[config.mk]
export PLATFORM = ihp-sg13g2
export DESIGN_NAME = cpu_bus_tracer
export DESIGN_NICKNAME = d
export VERILOG_FILES = /design/src/rtl/cpu_bus_tracer.sv
export SDC_FILE = /design/constraint.sdc
export NUM_CORES = 1
export LEC_CHECK = 0
export BUFFER_PORTS_ARGS = -buffer_cell sg13g2_buf_1
export CORE_MARGIN = 25
export CORE_UTILIZATION = 60
export DETAILED_ROUTE_END_ITERATION = 8
export GPL_TIMING_DRIVEN = 0
export PLACE_DENSITY = 0.81
export SYNTH_ARGS = -nofsm -noshare
export SYNTH_HDL_FRONTEND = slang
export SYNTH_SLANG_ARGS = --single-unit
[constraint.sdc]
create_clock -name clk -period 3.8 [get_ports clk]
set_input_delay 0.19 -clock clk [delete_from_list [all_inputs] [get_ports clk]]
set_output_delay 0.19 -clock clk [all_outputs]
set_load 0.01 [all_outputs]
[src/rtl/cpu_bus_tracer.sv]
// cpu_bus_tracer
// Captures one 6502 external bus cycle per cycle_strobe into a FIFO and
// streams each captured cycle to the LCD controller as a 10-character
// ASCII record: "AAAA DD RS" (address, data, R/W, '*' on opcode fetch).
//
// Ports
//   clk, rst              system clock, asynchronous active-high reset
//   enable                capture enable (draining continues when low)
//   cycle_strobe          one-clk pulse per CPU cycle; addr/data/rw/sync valid
//   addr, data, rw, sync  bus sample
//   init_done             LCD ready; gates the start of each record
//   write_done            LCD finished the current clear or character
//   write_start           pulse: data_out valid, write it
//   data_out              ASCII character
//   clear_all             pulse: clear the LCD before a record
//   overflow              sticky: a sample was dropped
//   drop_count            dropped samples, saturating at 255
//   fifo_level            current FIFO occupancy
//
// state    | meaning
// ---------+-------------------------------------------------------
// IDLE     | waiting for a queued entry and init_done; pops + clears
// WAIT_CLR | clear_all issued, waiting for write_done
// SEND     | presents char[idx] and pulses write_start
// WAIT_CHR | waiting for write_done of char[idx]
module cpu_bus_tracer #(
    parameter int DEPTH = 8
) (
    input  logic                   clk,
    input  logic                   rst,
    input  logic                   enable,
    input  logic                   cycle_strobe,
    input  logic [15:0]            addr,
    input  logic [7:0]             data,
    input  logic                   rw,
    input  logic                   sync,
    input  logic                   init_done,
    input  logic                   write_done,
    output logic                   write_start,
    output logic [7:0]             data_out,
    output logic                   clear_all,
    output logic                   overflow,
    output logic [7:0]             drop_count,
    output logic [$clog2(DEPTH):0] fifo_level
);

    localparam int AW = $clog2(DEPTH);
    localparam int LW = AW + 1;
    localparam logic [LW-1:0] FULL_LVL = LW'(DEPTH);

    typedef enum logic [1:0] {IDLE, WAIT_CLR, SEND, WAIT_CHR} state_t;

    logic [25:0]   mem [DEPTH];
    logic [AW-1:0] wr_ptr, rd_ptr;
    logic          full, empty, push_req, push, pop;

    state_t        state, state_next;
    logic [3:0]    idx, idx_next;
    logic [25:0]   record;
    logic [7:0]    char_sel, data_next;
    logic          clear_next, start_next;

    assign full     = (fifo_level == FULL_LVL);
    assign empty    = (fifo_level == '0);
    assign push_req = cycle_strobe && enable;
    // A full FIFO still accepts a sample when the head leaves on the same edge.
    assign push     = push_req && (!full || pop);

    always_ff @(posedge clk) begin
        if (push) mem[wr_ptr] <= {addr, data, rw, sync};
    end

    always_ff @(posedge clk or posedge rst) begin
        if (rst) begin
            wr_ptr     <= '0;
            rd_ptr     <= '0;
            fifo_level <= '0;
            overflow   <= 1'b0;
            drop_count <= 8'h00;
        end else begin
            if (push) wr_ptr <= wr_ptr + 1'b1;
            if (pop)  rd_ptr <= rd_ptr + 1'b1;
            case ({push, pop})
                2'b10:   fifo_level <= fifo_level + 1'b1;
                2'b01:   fifo_level <= fifo_level - 1'b1;
                default: fifo_level <= fifo_level;
            endcase
            if (push_req && !push) begin
                overflow <= 1'b1;
                if (drop_count != 8'hFF) drop_count <= drop_count + 1'b1;
            end
        end
    end

    function automatic logic [7:0] hex_char(input logic [3:0] n);
        if (n < 4'd10) return 8'h30 + {4'h0, n};
        else           return 8'h37 + {4'h0, n};
    endfunction

    // record = {addr[15:0], data[7:0], rw, sync}
    always_comb begin
        char_sel = 8'h20;
        case (idx)
            4'd0: char_sel = hex_char(record[25:22]);
            4'd1: char_sel = hex_char(record[21:18]);
            4'd2: char_sel = hex_char(record[17:14]);
            4'd3: char_sel = hex_char(record[13:10]);
            4'd5: char_sel = hex_char(record[9:6]);
            4'd6: char_sel = hex_char(record[5:2]);
            4'd8: char_sel = record[1] ? 8'h52 : 8'h57;
            4'd9: char_sel = record[0] ? 8'h2A : 8'h20;
            default: char_sel = 8'h20;
        endcase
    end

    always_comb begin
        state_next = state;
        idx_next   = idx;
        pop        = 1'b0;
        clear_next = 1'b0;
        start_next = 1'b0;
        data_next  = data_out;
        case (state)
            IDLE: begin
                if (init_done && !empty) begin
                    pop        = 1'b1;
                    clear_next = 1'b1;
                    state_next = WAIT_CLR;
                end
            end
            WAIT_CLR: begin
                if (write_done) begin
                    idx_next   = 4'd0;
                    state_next = SEND;
                end
            end
            SEND: begin
                data_next  = char_sel;
                start_next = 1'b1;
                state_next = WAIT_CHR;
            end
            WAIT_CHR: begin
                if (write_done) begin
                    if (idx == 4'd9) begin
                        state_next = IDLE;
                    end else begin
                        idx_next   = idx + 4'd1;
                        state_next = SEND;
                    end
                end
            end
            default: state_next = IDLE;
        endcase
    end

    always_ff @(posedge clk or posedge rst) begin
        if (rst) begin
            state       <= IDLE;
            idx         <= 4'd0;
            record      <= '0;
            clear_all   <= 1'b0;
            write_start <= 1'b0;
            data_out    <= 8'h00;
        end else begin
            state       <= state_next;
            idx         <= idx_next;
            clear_all   <= clear_next;
            write_start <= start_next;
            data_out    <= data_next;
            if (pop) record <= mem[rd_ptr];
        end
    end

endmodule

==> summary.txt, run 1 <==
Power
  – Leakage: 920 nW
  – VDD IR max: 3.75 mV
  – PwrDens: 417 mW/mm^2

Timing
  – Clock skew: 0.00864 ns
  – Worst-Margin Slew: 0.521 ns
  – Max_slew headroom: 79.2%
  – Hold violation count in the final report: 0
  – Final setup TNS: 0 ns
  – RSZ-0062 raised after global routing: no
  – Fmax: 443 MHz
  – Slew Limit Fails: 0
  – Final setup margin: 1.54 ns
  – Max-fanout violation count: 0
  – Final setup viols: 0
  – Min Tclk post-route: 2.26 ns
  – Final worst-path cycle share: 59.4%

Hold path
  – Hold EP: mem[1][15]
  – Hold path startpoint: addr[5]
  – Hold Path Depth: 2
  – Worst Hold Class: in -> reg

Final layout
  – Layout area overhead: 17.6%
  – Layout cell share with drive strength beyond 1: 10.7%
  – Ant. Diodes: 0
  – Final nets: 1321

Floorplanning
  – IO Pins: 55
  – Die area: 0.0617 mm^2
  – CORE AREA: 0.0389 mm^2
  – Starting Density: 60.8%
  – Std cell rows: 52
  – # Taps: 0
  – Die X: 248 um
  – Die Ht: 248 um

Routing
  – Vias: 7857
  – DR vias/cell: 6.07
  – Post-DRT Antenna Nets: 0
  – WL per Instance: 31.3 um
  – First-pass DRT Iterations: 4
  – DRC Markers: 0
  – 1st-iter DRT viols: 485
  – Wirelength, routed: 40500 um

Clock tree
  – PostCTS Resize Cnt: 0
  – # Post-CTS Setup Buffers: 0
  – TritonCTS Sinks: 268
  – Worst-path clk slew: 0.03 ns
  – H-tree levels: 3
  – Root buffer cell: buf_8
  – TritonCTS clock tree: built
  – Post-CTS Hold Buffers: 0
  – CTS Buf Count: 43
  – Clock latency on the worst-skew pair: 0.31 ns
  – Clk buf depth: 3

Place
  – GPL Wtd Cong: 0.496
  – PortBufs: 27
  – DPL Wire Length: 30400 um
  – Dpl ws: 1.52 ns

Critical path
  – Critical Path Max Stage Delay: 0.33 ns
  – Critical Path RT: 3.98 ns
  – CP Class: reg -> reg
  – R2R Path End: mem[3][17]
  – CP Data Arrival Time: 2.44 ns
  – R2R cell count: 12
  – CP startpoint kind: register
  – CP max-delay cell: buf_1
  – Most common cell on crit path: buf_1
  – Critical Path Sink Type: register
  – Cell Chain, Critical Path: buf_16 > buf_1 > or2_2 > nor2_2 > o21ai_1 > buf_4 > nor3_2 > buf_8 > buf_1 > buf_16 > buf_1 > mux2_1
  – Crit Path Max Fanout: 8
  – Crit-path leading delay family: buffers and inverters
  – Crit Reg-Reg Startpoint: state[1]
  – Worst path bufs/invs: 7
  – Reg2Reg Setup Slack: 1.54 ns

Synth
  – Syn avg cell area: 24.8 um^2
  – Cell with the most instances after synthesis: dfrbpq_1
  – Seq/Total Area, Yosys: 55.6%
  – Synth top area share: 55.6%
  – Synth area leaders: dfrbpq_1 (56%), mux2_1 (16%), mux4_1 (8.4%)
  – Number of distinct library cells after synthesis: 41
  – Synth cell count leaders: dfrbpq_1 (268), mux2_1 (212), mux4_1 (52)
  – Yosys warns: 1
  – Cells after synthesis: 953
  – Flops & latches, synth: 268
  – Mapped cell area: 0.0236 mm^2
  – Main synth FF type: dfrbpq_1
  – Cell taking the most area after synthesis: dfrbpq_1

Global route
  – Total global routing overflow: 0
  – GR peak layer: Metal2
  – Metal4 GRT Util: 0.0701%
  – Tot GR Track Use: 8.82%
  – First-pass GRT wire length: 63000 um
  – Antenna violations before repair: 0
  – Metal2 GRT Util: 22.3%
  – Largest net degree at the start of global routing: 9
  – Metal3 global-route usage: 13.8%
  – Vias in the first global route: 8487

Run
  – Max-cap viol count: 0

Status
  – Status: finished clean
[final cells by class]
type / instances / area (um^2)
multi-input cells: 570 / 8860
tie cells: 209 / 1520
plain buffers: 95 / 1520
fillers: 1597 / 11100
clock buffers: 49 / 2030
clock inverters: 1 / 10.9
repair buffers: 84 / 610
inverters: 18 / 99.8
flip-flops and latches: 268 / 13100
[through the flow]
step / util [%] / std cells / hold WS (ns) / area (um^2) / power, mW
CTS: 71.4 / 1294 / 0.0807 / 27800 / 11.6
finish: 71.4 / 1294 / 0.104 / 27800 / 11.6
global placement: 65.1 / 1187 / 0.276 / 25300 / 8.85
detailed placement: 66.2 / 1244 / 0.286 / 25700 / 9.04
global route: 71.4 / 1294 / 0.0714 / 27800 / 12.0
floorplan: - / 1160 / 0.263 / 25100 / 8.25
[layer usage]
metal	share of wire [%]	wire length [um]
Metal2	54	21800
Metal3	44	17800
Metal4	2.3	945
Metal5	0	0
[report_power, final]
group	internal (mW)	switching [mW]
registers	5.62	0.478
clock network	1.70	0.845
logic	1.74	1.20
[worst max path at each step]
stage	from	to	slack, ns	depth (start not counted)
3_5_place_dp	state[1]	mem[3][7]	1.52	12
2_1_floorplan	rst	clear_all	2.35	1
5_1_grt	state[1]	mem[3][16]	1.37	12
3_3_place_gp	rst	record[16]	1.96	2
6_report	state[1]	mem[3][17]	1.54	12
4_1_cts	state[1]	mem[3][17]	1.50	12
[sequential cells by signal (all words and copies together) (netlist names)]
| name | count |
|---|---|
| rd_ptr | 3 |
| data_out | 7 |
| state | 2 |
| drop_count | 8 |
| fifo_level | 4 |
| wr_ptr | 3 |
| clear_all | 1 |
| idx | 4 |
| overflow | 1 |
| mem | 208 |
| record | 26 |
| write_start | 1 |
[cells by family (layout without fill, tap and decap cells)]
logic type	after synthesis	in the layout	share of synthesized area, %
compound gates	103	103	4.17
flops	268	268	55.6
mux	270	270	25.2
xor+xnor	18	18	1.11
other cells	2	209	0.0615
simple gates	179	179	7.05
buf+inv	113	247	6.84
[cell usage in the layout, fill, tap and decap left out, drive strengths merged]
cell	n
nand3	15
and4	2
buf	228
o21ai	45
or3	1
nand2b	10
nor2	17
xor2	1
or4	1
a21o	3
xnor2	17
and2	13
nand4	10
a221oi	3
or2	3
nor2b	43
nand2	41
nand3b	1
mux4	52
tielo	1
dfrbpq	268
inv	19
nor4	7
tiehi	208
and3	5
a21oi	42
a22oi	10
nor3	10
mux2	218
Note: power is estimated with default switching activity, not from simulation.
==> run 2: changes to the inputs <==
--- a/config.mk
+++ b/config.mk
@@ -7,10 +7,10 @@
 export LEC_CHECK = 0
 export BUFFER_PORTS_ARGS = -buffer_cell sg13g2_buf_1
 export CORE_MARGIN = 25
-export CORE_UTILIZATION = 60
+export CORE_UTILIZATION = 55
 export DETAILED_ROUTE_END_ITERATION = 8
 export GPL_TIMING_DRIVEN = 0
-export PLACE_DENSITY = 0.81
+export PLACE_DENSITY = 0.78
 export SYNTH_ARGS = -nofsm -noshare
 export SYNTH_HDL_FRONTEND = slang
 export SYNTH_SLANG_ARGS = --single-unit
==> constraint.sdc (replaced) <==
create_clock -name clk -period 1.88 [get_ports clk]
set_input_delay 0.094 -clock clk [delete_from_list [all_inputs] [get_ports clk]]
set_output_delay 0.094 -clock clk [all_outputs]
set_load 0.01 [all_outputs]
==> run 2 against run 1 <==
Against the previous run:
- combinational power rose by 100%
- worst setup slack worse by 1.4 ns
- critical path type unchanged
- sequential power is 100% higher
- clock power up 100%
- total power is 100% higher
- via count increased by 1.3%
- die area grew 7.2%
- worst hold slack got worse by 0.058 ns
- critical endpoint is now mem[3][13]
==> summary.txt, run 2 (synthesis results as in run 1) <==
Status
  – Status: finished clean (unchanged)

Timing
  – Final worst-path cycle share: 92.1% (was 59.4%)
  – Slew Limit Fails: 0 (unchanged)
  – Max_slew headroom: 86.9% (was 79.2%)
  – Worst-Margin Slew: 0.329 ns (was 0.521 ns)
  – Min Tclk post-route: 1.73 ns (was 2.26 ns)
  – Clock skew: 0.00627 ns (was 0.00864 ns)
  – Final setup TNS: 0 ns (unchanged)
  – Final setup margin: 0.148 ns (was 1.54 ns)
  – Final setup viols: 0 (unchanged)
  – RSZ-0062 raised after global routing: no (unchanged)
  – Fmax: 577 MHz (was 443 MHz)
  – Max-fanout violation count: 0 (unchanged)
  – Hold violation count in the final report: 0 (unchanged)

Hold path
  – Hold Path Depth: 3 (was 2)
  – Worst Hold Class: in -> reg (unchanged)
  – Hold path startpoint: init_done (was addr[5])
  – Hold EP: state[0] (was mem[1][15])

Power
  – VDD IR max: 7.14 mV (was 3.75 mV)
  – NetSw: 5.05 mW (was 2.52 mW)
  – Internal power: 18.3 mW (was 9.05 mW)
  – Power, Total: 23.4 mW (was 11.6 mW)
  – Clock Power Share: 22.0% (about the same)
  – Sw frac: 21.6% (was 21.8%)
  – PwrDens: 830 mW/mm^2 (was 417 mW/mm^2)
  – Leakage: 1110 nW (was 920 nW)
  – Combinational share of power: 25.3% (was 25.4%)
  – Part of the power in registers: 52.7% (was 52.6%)

Floorplanning
  – # Taps: 0 (unchanged)
  – Std cell rows: 54 (was 52)
  – Starting Density: 56.1% (was 60.8%)
  – CORE AREA: 0.0421 mm^2 (was 0.0389 mm^2)
  – Die Ht: 257 um (was 248 um)
  – Die area: 0.0662 mm^2 (was 0.0617 mm^2)
  – IO Pins: 55 (unchanged)
  – Die X: 257 um (was 248 um)

Critical path
  – Critical Path Sink Type: register (unchanged)
  – Crit Path Max Fanout: 8 (unchanged)
  – CP Class: reg -> reg (unchanged)
  – CP startpoint kind: register (unchanged)
  – R2R cell count: 12 (unchanged)
  – CP Data Arrival Time: 1.91 ns (was 2.44 ns)
  – Crit Reg-Reg Startpoint: state[1] (unchanged)
  – Critical Path RT: 2.06 ns (was 3.98 ns)
  – R2R Path End: mem[3][13] (was mem[3][17])
  – Reg2Reg Setup Slack: 0.15 ns (was 1.54 ns)

Final layout
  – Fillers: 1802 (was 1597)
  – Layout area overhead: 19.2% (was 17.6%)
  – Layout cell share with drive strength beyond 1: 12.5% (was 10.7%)
  – Util after Layout: 66.8% (was 71.4%)
  – Non-Filler Instances: 1313 (was 1294)
  – Most frequent cells in the layout: dfrbpq_1 (268), mux2_1 (212), tiehi (208) (unchanged)
  – Commonest non-fill, non-tap cell in the layout: dfrbpq_1 (unchanged)
  – Final nets: 1340 (was 1321)
  – Max reg flops: 208 (unchanged)
  – Top flop regs: mem x208, record x26, drop_count x8 (unchanged)
  – Ant. Diodes: 0 (unchanged)
  – Most flops, register: mem (unchanged)

Routing
  – 1st-iter DRT viols: 465 (was 485)
  – DRC Markers: 0 (unchanged)
  – WL per Instance: 30.7 um (was 31.3 um)
  – First-pass DRT Iterations: 4 (unchanged)
  – DR vias/cell: 6.06 (was 6.07)
  – Vias: 7961 (was 7857)
  – Wirelength, routed: 40300 um (was 40500 um)
  – Post-DRT Antenna Nets: 0 (unchanged)

Clock tree
  – CTS Buf Count: 43 (unchanged)
  – Root buffer cell: buf_8 (unchanged)
  – TritonCTS Sinks: 268 (unchanged)
  – Worst-path clk slew: 0.03 ns (about the same)
  – # Post-CTS Setup Buffers: 0 (unchanged)
  – Clk buf depth: 3 (unchanged)
  – TritonCTS clock tree: built (unchanged)
  – Clock latency on the worst-skew pair: 0.30 ns (was 0.31 ns)
  – H-tree levels: 3 (unchanged)

Global route
  – Antenna violations before repair: 0 (unchanged)
  – Tot GR Track Use: 8.14% (was 8.82%)
  – Total global routing overflow: 0 (unchanged)
  – Largest net degree at the start of global routing: 9 (unchanged)
  – First-pass GRT wire length: 61900 um (was 63000 um)
  – Vias in the first global route: 8578 (was 8487)

Place
  – Dpl ws: -0.320 ns (was 1.52 ns)
  – Post-Place Cells: 1243 (was 1244)
  – PortBufs: 27 (unchanged)
  – GPL Wtd Cong: 0.487 (was 0.496)
  – DPL Wire Length: 30000 um (was 30400 um)

Run
  – Max-cap viol count: 0 (unchanged)
==> run 2: cell types whose count changed in the layout (fill, tap and decap cells not counted), sizes merged <==
cell         previous run  this run
dlygate4sd3             0        20
buf                   228       227
==> run 2: power groups by stage <==
stage	logic (mW)	registers, mW	clock network (mW)
floorplan	4.63	12.0	0
finish	5.92	12.3	5.14
detailed placement	5.88	12.4	0
CTS	5.95	12.3	5.17
global route	6.42	12.5	5.38
global placement	5.61	12.3	0
==> run 2: stage by stage <==
stage,area [um^2],hold WS [ns]
final,28200,0.0463
after global routing,28200,0.0233
after CTS,28100,0.00326
after detailed placement,25700,0.283
after global placement,25300,0.275
after floorplan,25100,0.212
==> run 2: per-layer routing <==
| layer | share of wire (%) | wire length, um | up-vias | track usage (%) |
|---|---|---|---|---|
| Metal5 | 0 | 0 | - | 0 |
| Metal4 | 1.8 | 722 | 0 | 0.132 |
| Metal3 | 44 | 17600 | 122 | 12.7 |
| Metal2 | 55 | 22000 | 3643 | 20.5 |
| Metal1 | - | - | 4196 | - |
==> run 2: worst max-delay path by stage <==
| stage | startpoint | to |
|---|---|---|
| global placement | rst | record[16] |
| CTS | rd_ptr[0] | record[6] |
| floorplan | rst | clear_all |
| global route | state[1] | mem[3][13] |
| finish | state[1] | mem[3][13] |
| detailed placement | state[1] | mem[3][17] |
==> run 2: final cells by class <==
class | count | area [um^2] | area share [%]
repair buffers | 103 | 994 | 3.53
multi-input cells | 570 | 8860 | 31.5
inverters | 18 | 99.8 | 0.354
clock buffers | 49 | 2030 | 7.20
plain buffers | 95 | 1520 | 5.39
flip-flops and latches | 268 | 13100 | 46.6
tie cells | 209 | 1520 | 5.39
clock inverters | 1 | 10.9 | 0.0387
==> run 2: critical path: stages (launching register included) <==
cell,delay [ns]
dfrbpq_1,0.20
buf_16,0.08
buf_2,0.11
or2_2,0.16
nor2_2,0.10
o21ai_1,0.09
buf_4,0.11
nor3_2,0.11
buf_8,0.11
buf_8,0.10
buf_16,0.08
buf_2,0.15
mux2_1,0.20
==> run 2: repair_timing <==
item	4_1_cts	5_1_grt
setup endpoints to repair	58	104
hold endpoints to repair	97	3
gates resized for setup	11	17
hold buffers	19	1
==> run 3: changes to the inputs <==
--- a/config.mk
+++ b/config.mk
@@ -7,10 +7,10 @@
 export LEC_CHECK = 0
 export BUFFER_PORTS_ARGS = -buffer_cell sg13g2_buf_1
 export CORE_MARGIN = 25
-export CORE_UTILIZATION = 55
+export CORE_UTILIZATION = 60
 export DETAILED_ROUTE_END_ITERATION = 8
 export GPL_TIMING_DRIVEN = 0
-export PLACE_DENSITY = 0.78
+export PLACE_DENSITY = 0.81
 export SYNTH_ARGS = -nofsm -noshare
 export SYNTH_HDL_FRONTEND = slang
 export SYNTH_SLANG_ARGS = --single-unit
==> constraint.sdc (replaced) <==
create_clock -name clk -period 1.7 [get_ports clk]
set_input_delay 0.085 -clock clk [delete_from_list [all_inputs] [get_ports clk]]
set_output_delay 0.085 -clock clk [all_outputs]
set_load 0.01 [all_outputs]
==> run 3 against run 2 <==
Against the previous run:
- clock power rose by 11%
- sequential power rose by 11%
- total power rose by 11%
- global-route usage rose by 0.74 points
- final cell count rose by 2.7%
- critical path depth fell by 1
- final area rose by 1.6%
- highest routed layer is now Metal5
==> summary.txt, run 3 (synthesis results as in run 1) <==
Status
  – Status: finished clean (unchanged)

Floorplanning
  – CORE AREA: 0.0389 mm^2 (was 0.0421 mm^2)
  – # Taps: 0 (unchanged)
  – Die Ht: 248 um (was 257 um)
  – Die area: 0.0617 mm^2 (was 0.0662 mm^2)
  – IO Pins: 55 (unchanged)
  – Std cell rows: 52 (was 54)
  – Starting Density: 60.8% (was 56.1%)
  – Die X: 248 um (was 257 um)

Final layout
  – Max reg flops: 208 (unchanged)
  – Layout cell share with drive strength beyond 1: 12.8% (was 12.5%)
  – Non-Filler Instances: 1349 (was 1313)
  – Most flops, register: mem (unchanged)
  – Final nets: 1376 (was 1340)
  – Commonest non-fill, non-tap cell in the layout: dfrbpq_1 (unchanged)
  – Util after Layout: 73.6% (was 66.8%)
  – Most frequent cells in the layout: dfrbpq_1 (268), mux2_1 (212), tiehi (208) (unchanged)
  – Ant. Diodes: 0 (unchanged)
  – Top flop regs: mem x208, record x26, drop_count x8 (unchanged)
  – Layout area overhead: 21.1% (was 19.2%)

Routing
  – Wirelength, routed: 41400 um (was 40300 um)
  – Metal3 WL: 17900 um (was 17600 um)
  – First-pass DRT Iterations: 4 (unchanged)
  – Post-DRT Antenna Nets: 0 (unchanged)
  – Vias: 8096 (was 7961)
  – WL per Instance: 30.7 um (about the same)
  – WL Metal4: 742 um (was 722 um)
  – WL Metal2: 22800 um (was 22000 um)
  – 1st-iter DRT viols: 430 (was 465)
  – DR vias/cell: 6.00 (was 6.06)
  – DRC Markers: 0 (unchanged)

Critical path
  – Crit Path Max Fanout: 8 (unchanged)
  – CP Data Arrival Time: 1.79 ns (was 1.91 ns)
  – CP Class: reg -> reg (unchanged)
  – Critical Path RT: 1.88 ns (was 2.06 ns)
  – Critical Path Sink Type: register (unchanged)
  – Crit Reg-Reg Startpoint: state[1] (unchanged)
  – Worst Setup SP: state[1] (unchanged)
  – CP startpoint kind: register (unchanged)

Power
  – Sw frac: 21.9% (was 21.6%)
  – VDD IR max: 36.2 mV (was 7.14 mV)
  – Combinational share of power: 25.8% (was 25.3%)
  – Internal power: 20.3 mW (was 18.3 mW)
  – Clock Power Share: 21.9% (was 22.0%)
  – NetSw: 5.69 mW (was 5.05 mW)
  – PwrDens: 910 mW/mm^2 (was 830 mW/mm^2)
  – Part of the power in registers: 52.3% (was 52.7%)
  – Leakage: 889 nW (was 1110 nW)
  – Power, Total: 26.0 mW (was 23.4 mW)

Global route
  – Vias in the first global route: 8579 (was 8578)
  – Total global routing overflow: 0 (unchanged)
  – Largest net degree at the start of global routing: 9 (unchanged)
  – Antenna violations before repair: 0 (unchanged)
  – Tot GR Track Use: 8.88% (was 8.14%)
  – First-pass GRT wire length: 63600 um (was 61900 um)

Timing
  – Final setup margin: 0.0870 ns (was 0.148 ns)
  – Min Tclk post-route: 1.61 ns (was 1.73 ns)
  – Slew Limit Fails: 0 (unchanged)
  – Hold violation count in the final report: 0 (unchanged)
  – Fmax: 620 MHz (was 577 MHz)
  – Max_slew headroom: 87.8% (was 86.9%)
  – Worst-Margin Slew: 0.306 ns (was 0.329 ns)
  – Final setup viols: 0 (unchanged)
  – Clock skew: 0.00873 ns (was 0.00627 ns)
  – Max-fanout violation count: 0 (unchanged)
  – Final worst-path cycle share: 94.9% (was 92.1%)

Clock tree
  – Root buffer cell: buf_8 (unchanged)
  – Clock latency on the worst-skew pair: 0.31 ns (was 0.30 ns)
  – Clk buf depth: 3 (unchanged)
  – Worst-path clk slew: 0.03 ns (about the same)
  – TritonCTS Sinks: 268 (unchanged)
  – CTS Buf Count: 43 (unchanged)
  – H-tree levels: 3 (unchanged)
  – TritonCTS clock tree: built (unchanged)

Hold path
  – Worst Hold Class: in -> reg (unchanged)
  – Hold path startpoint: addr[15] (was init_done)

Place
  – Post-Place Cells: 1244 (was 1243)
  – DPL Wire Length: 30400 um (was 30000 um)
  – GPL Wtd Cong: 0.496 (was 0.487)
  – PortBufs: 27 (unchanged)
  – Dpl ws: -0.581 ns (was -0.320 ns)

Run
  – Max-cap viol count: 0 (unchanged)
[run 3: cell types whose count changed in the layout (fill, tap and decap cells not counted)]
| cell | change |
|---|---|
| buf_2 | -10 |
| dlygate4sd3_1 | +1 |
| buf_4 | +11 |
| buf_8 | +7 |
| buf_1 | +27 |
[run 3: layout make-up]
type / count / area [um^2]
buffer: 95 / 1550
inverter: 18 / 99.8
multi-input combinational: 570 / 8860
sequential: 268 / 13100
fill: 1526 / 10300
timing repair buffer: 139 / 1400
tie: 209 / 1520
clock buffer: 49 / 2030
clock inverter: 1 / 10.9
[run 3: critical path, cell delays in order, from the launching register on]
cell and delay, ns:
dfrbpq_1 0.20, buf_16 0.09, buf_4 0.09, or2_2 0.15, nor2_2 0.08, o21ai_1 0.08
buf_4 0.11, nor4_2 0.15, buf_8 0.15, buf_16 0.08, buf_4 0.13, mux2_1 0.18
[run 3: routing by layer]
layer   GRT usage [%]  part of all wire, %
Metal2           22.6                   55
Metal3           13.8                   43
Metal4         0.0701                  1.8
Metal5              0                0.022
[run 3: what timing repair did]
item | 4_1_cts | 5_1_grt
hold endpoints to repair | 133 | 0
endpoints found under the setup margin | 164 | 154
pin swaps | 2 | 7
gates resized for setup | 37 | 24
hold buffers | 21 | 0
setup buffers | 1 | 33
[run 3: through the flow]
step / cell area [um^2] / TNS [ns] / hold slack, ns
after floorplan: 25100 / 0 / 0.203
after global placement: 25300 / -1.19 / 0.276
after detailed placement: 25700 / -28.53 / 0.286
after CTS: 28200 / 0 / 0.0608
after global routing: 28600 / -0.0000357 / 0.0604
final: 28600 / 0 / 0.0881
[run 3: worst paths after layout]
path	end	slack, ns	cells past startpoint
max in group asynchronous	rd_ptr[2]	0.86	6
max reg2reg	mem[5][16]	0.09	11
min reg2reg	overflow	0.29	1
max	mem[5][16]	0.09	11
min	mem[3][25]	0.09	2
min in group asynchronous	state[1]	0.27	4
[run 3: power by group through the flow]
stage	Sequential, mW	Combinational [mW]	Clock (mW)
6_report	13.6	6.72	5.69
5_1_grt	13.9	7.26	5.96
4_1_cts	13.6	6.64	5.70
3_5_place_dp	13.7	6.51	0
3_3_place_gp	13.6	6.18	0
2_1_floorplan	13.3	5.12	0
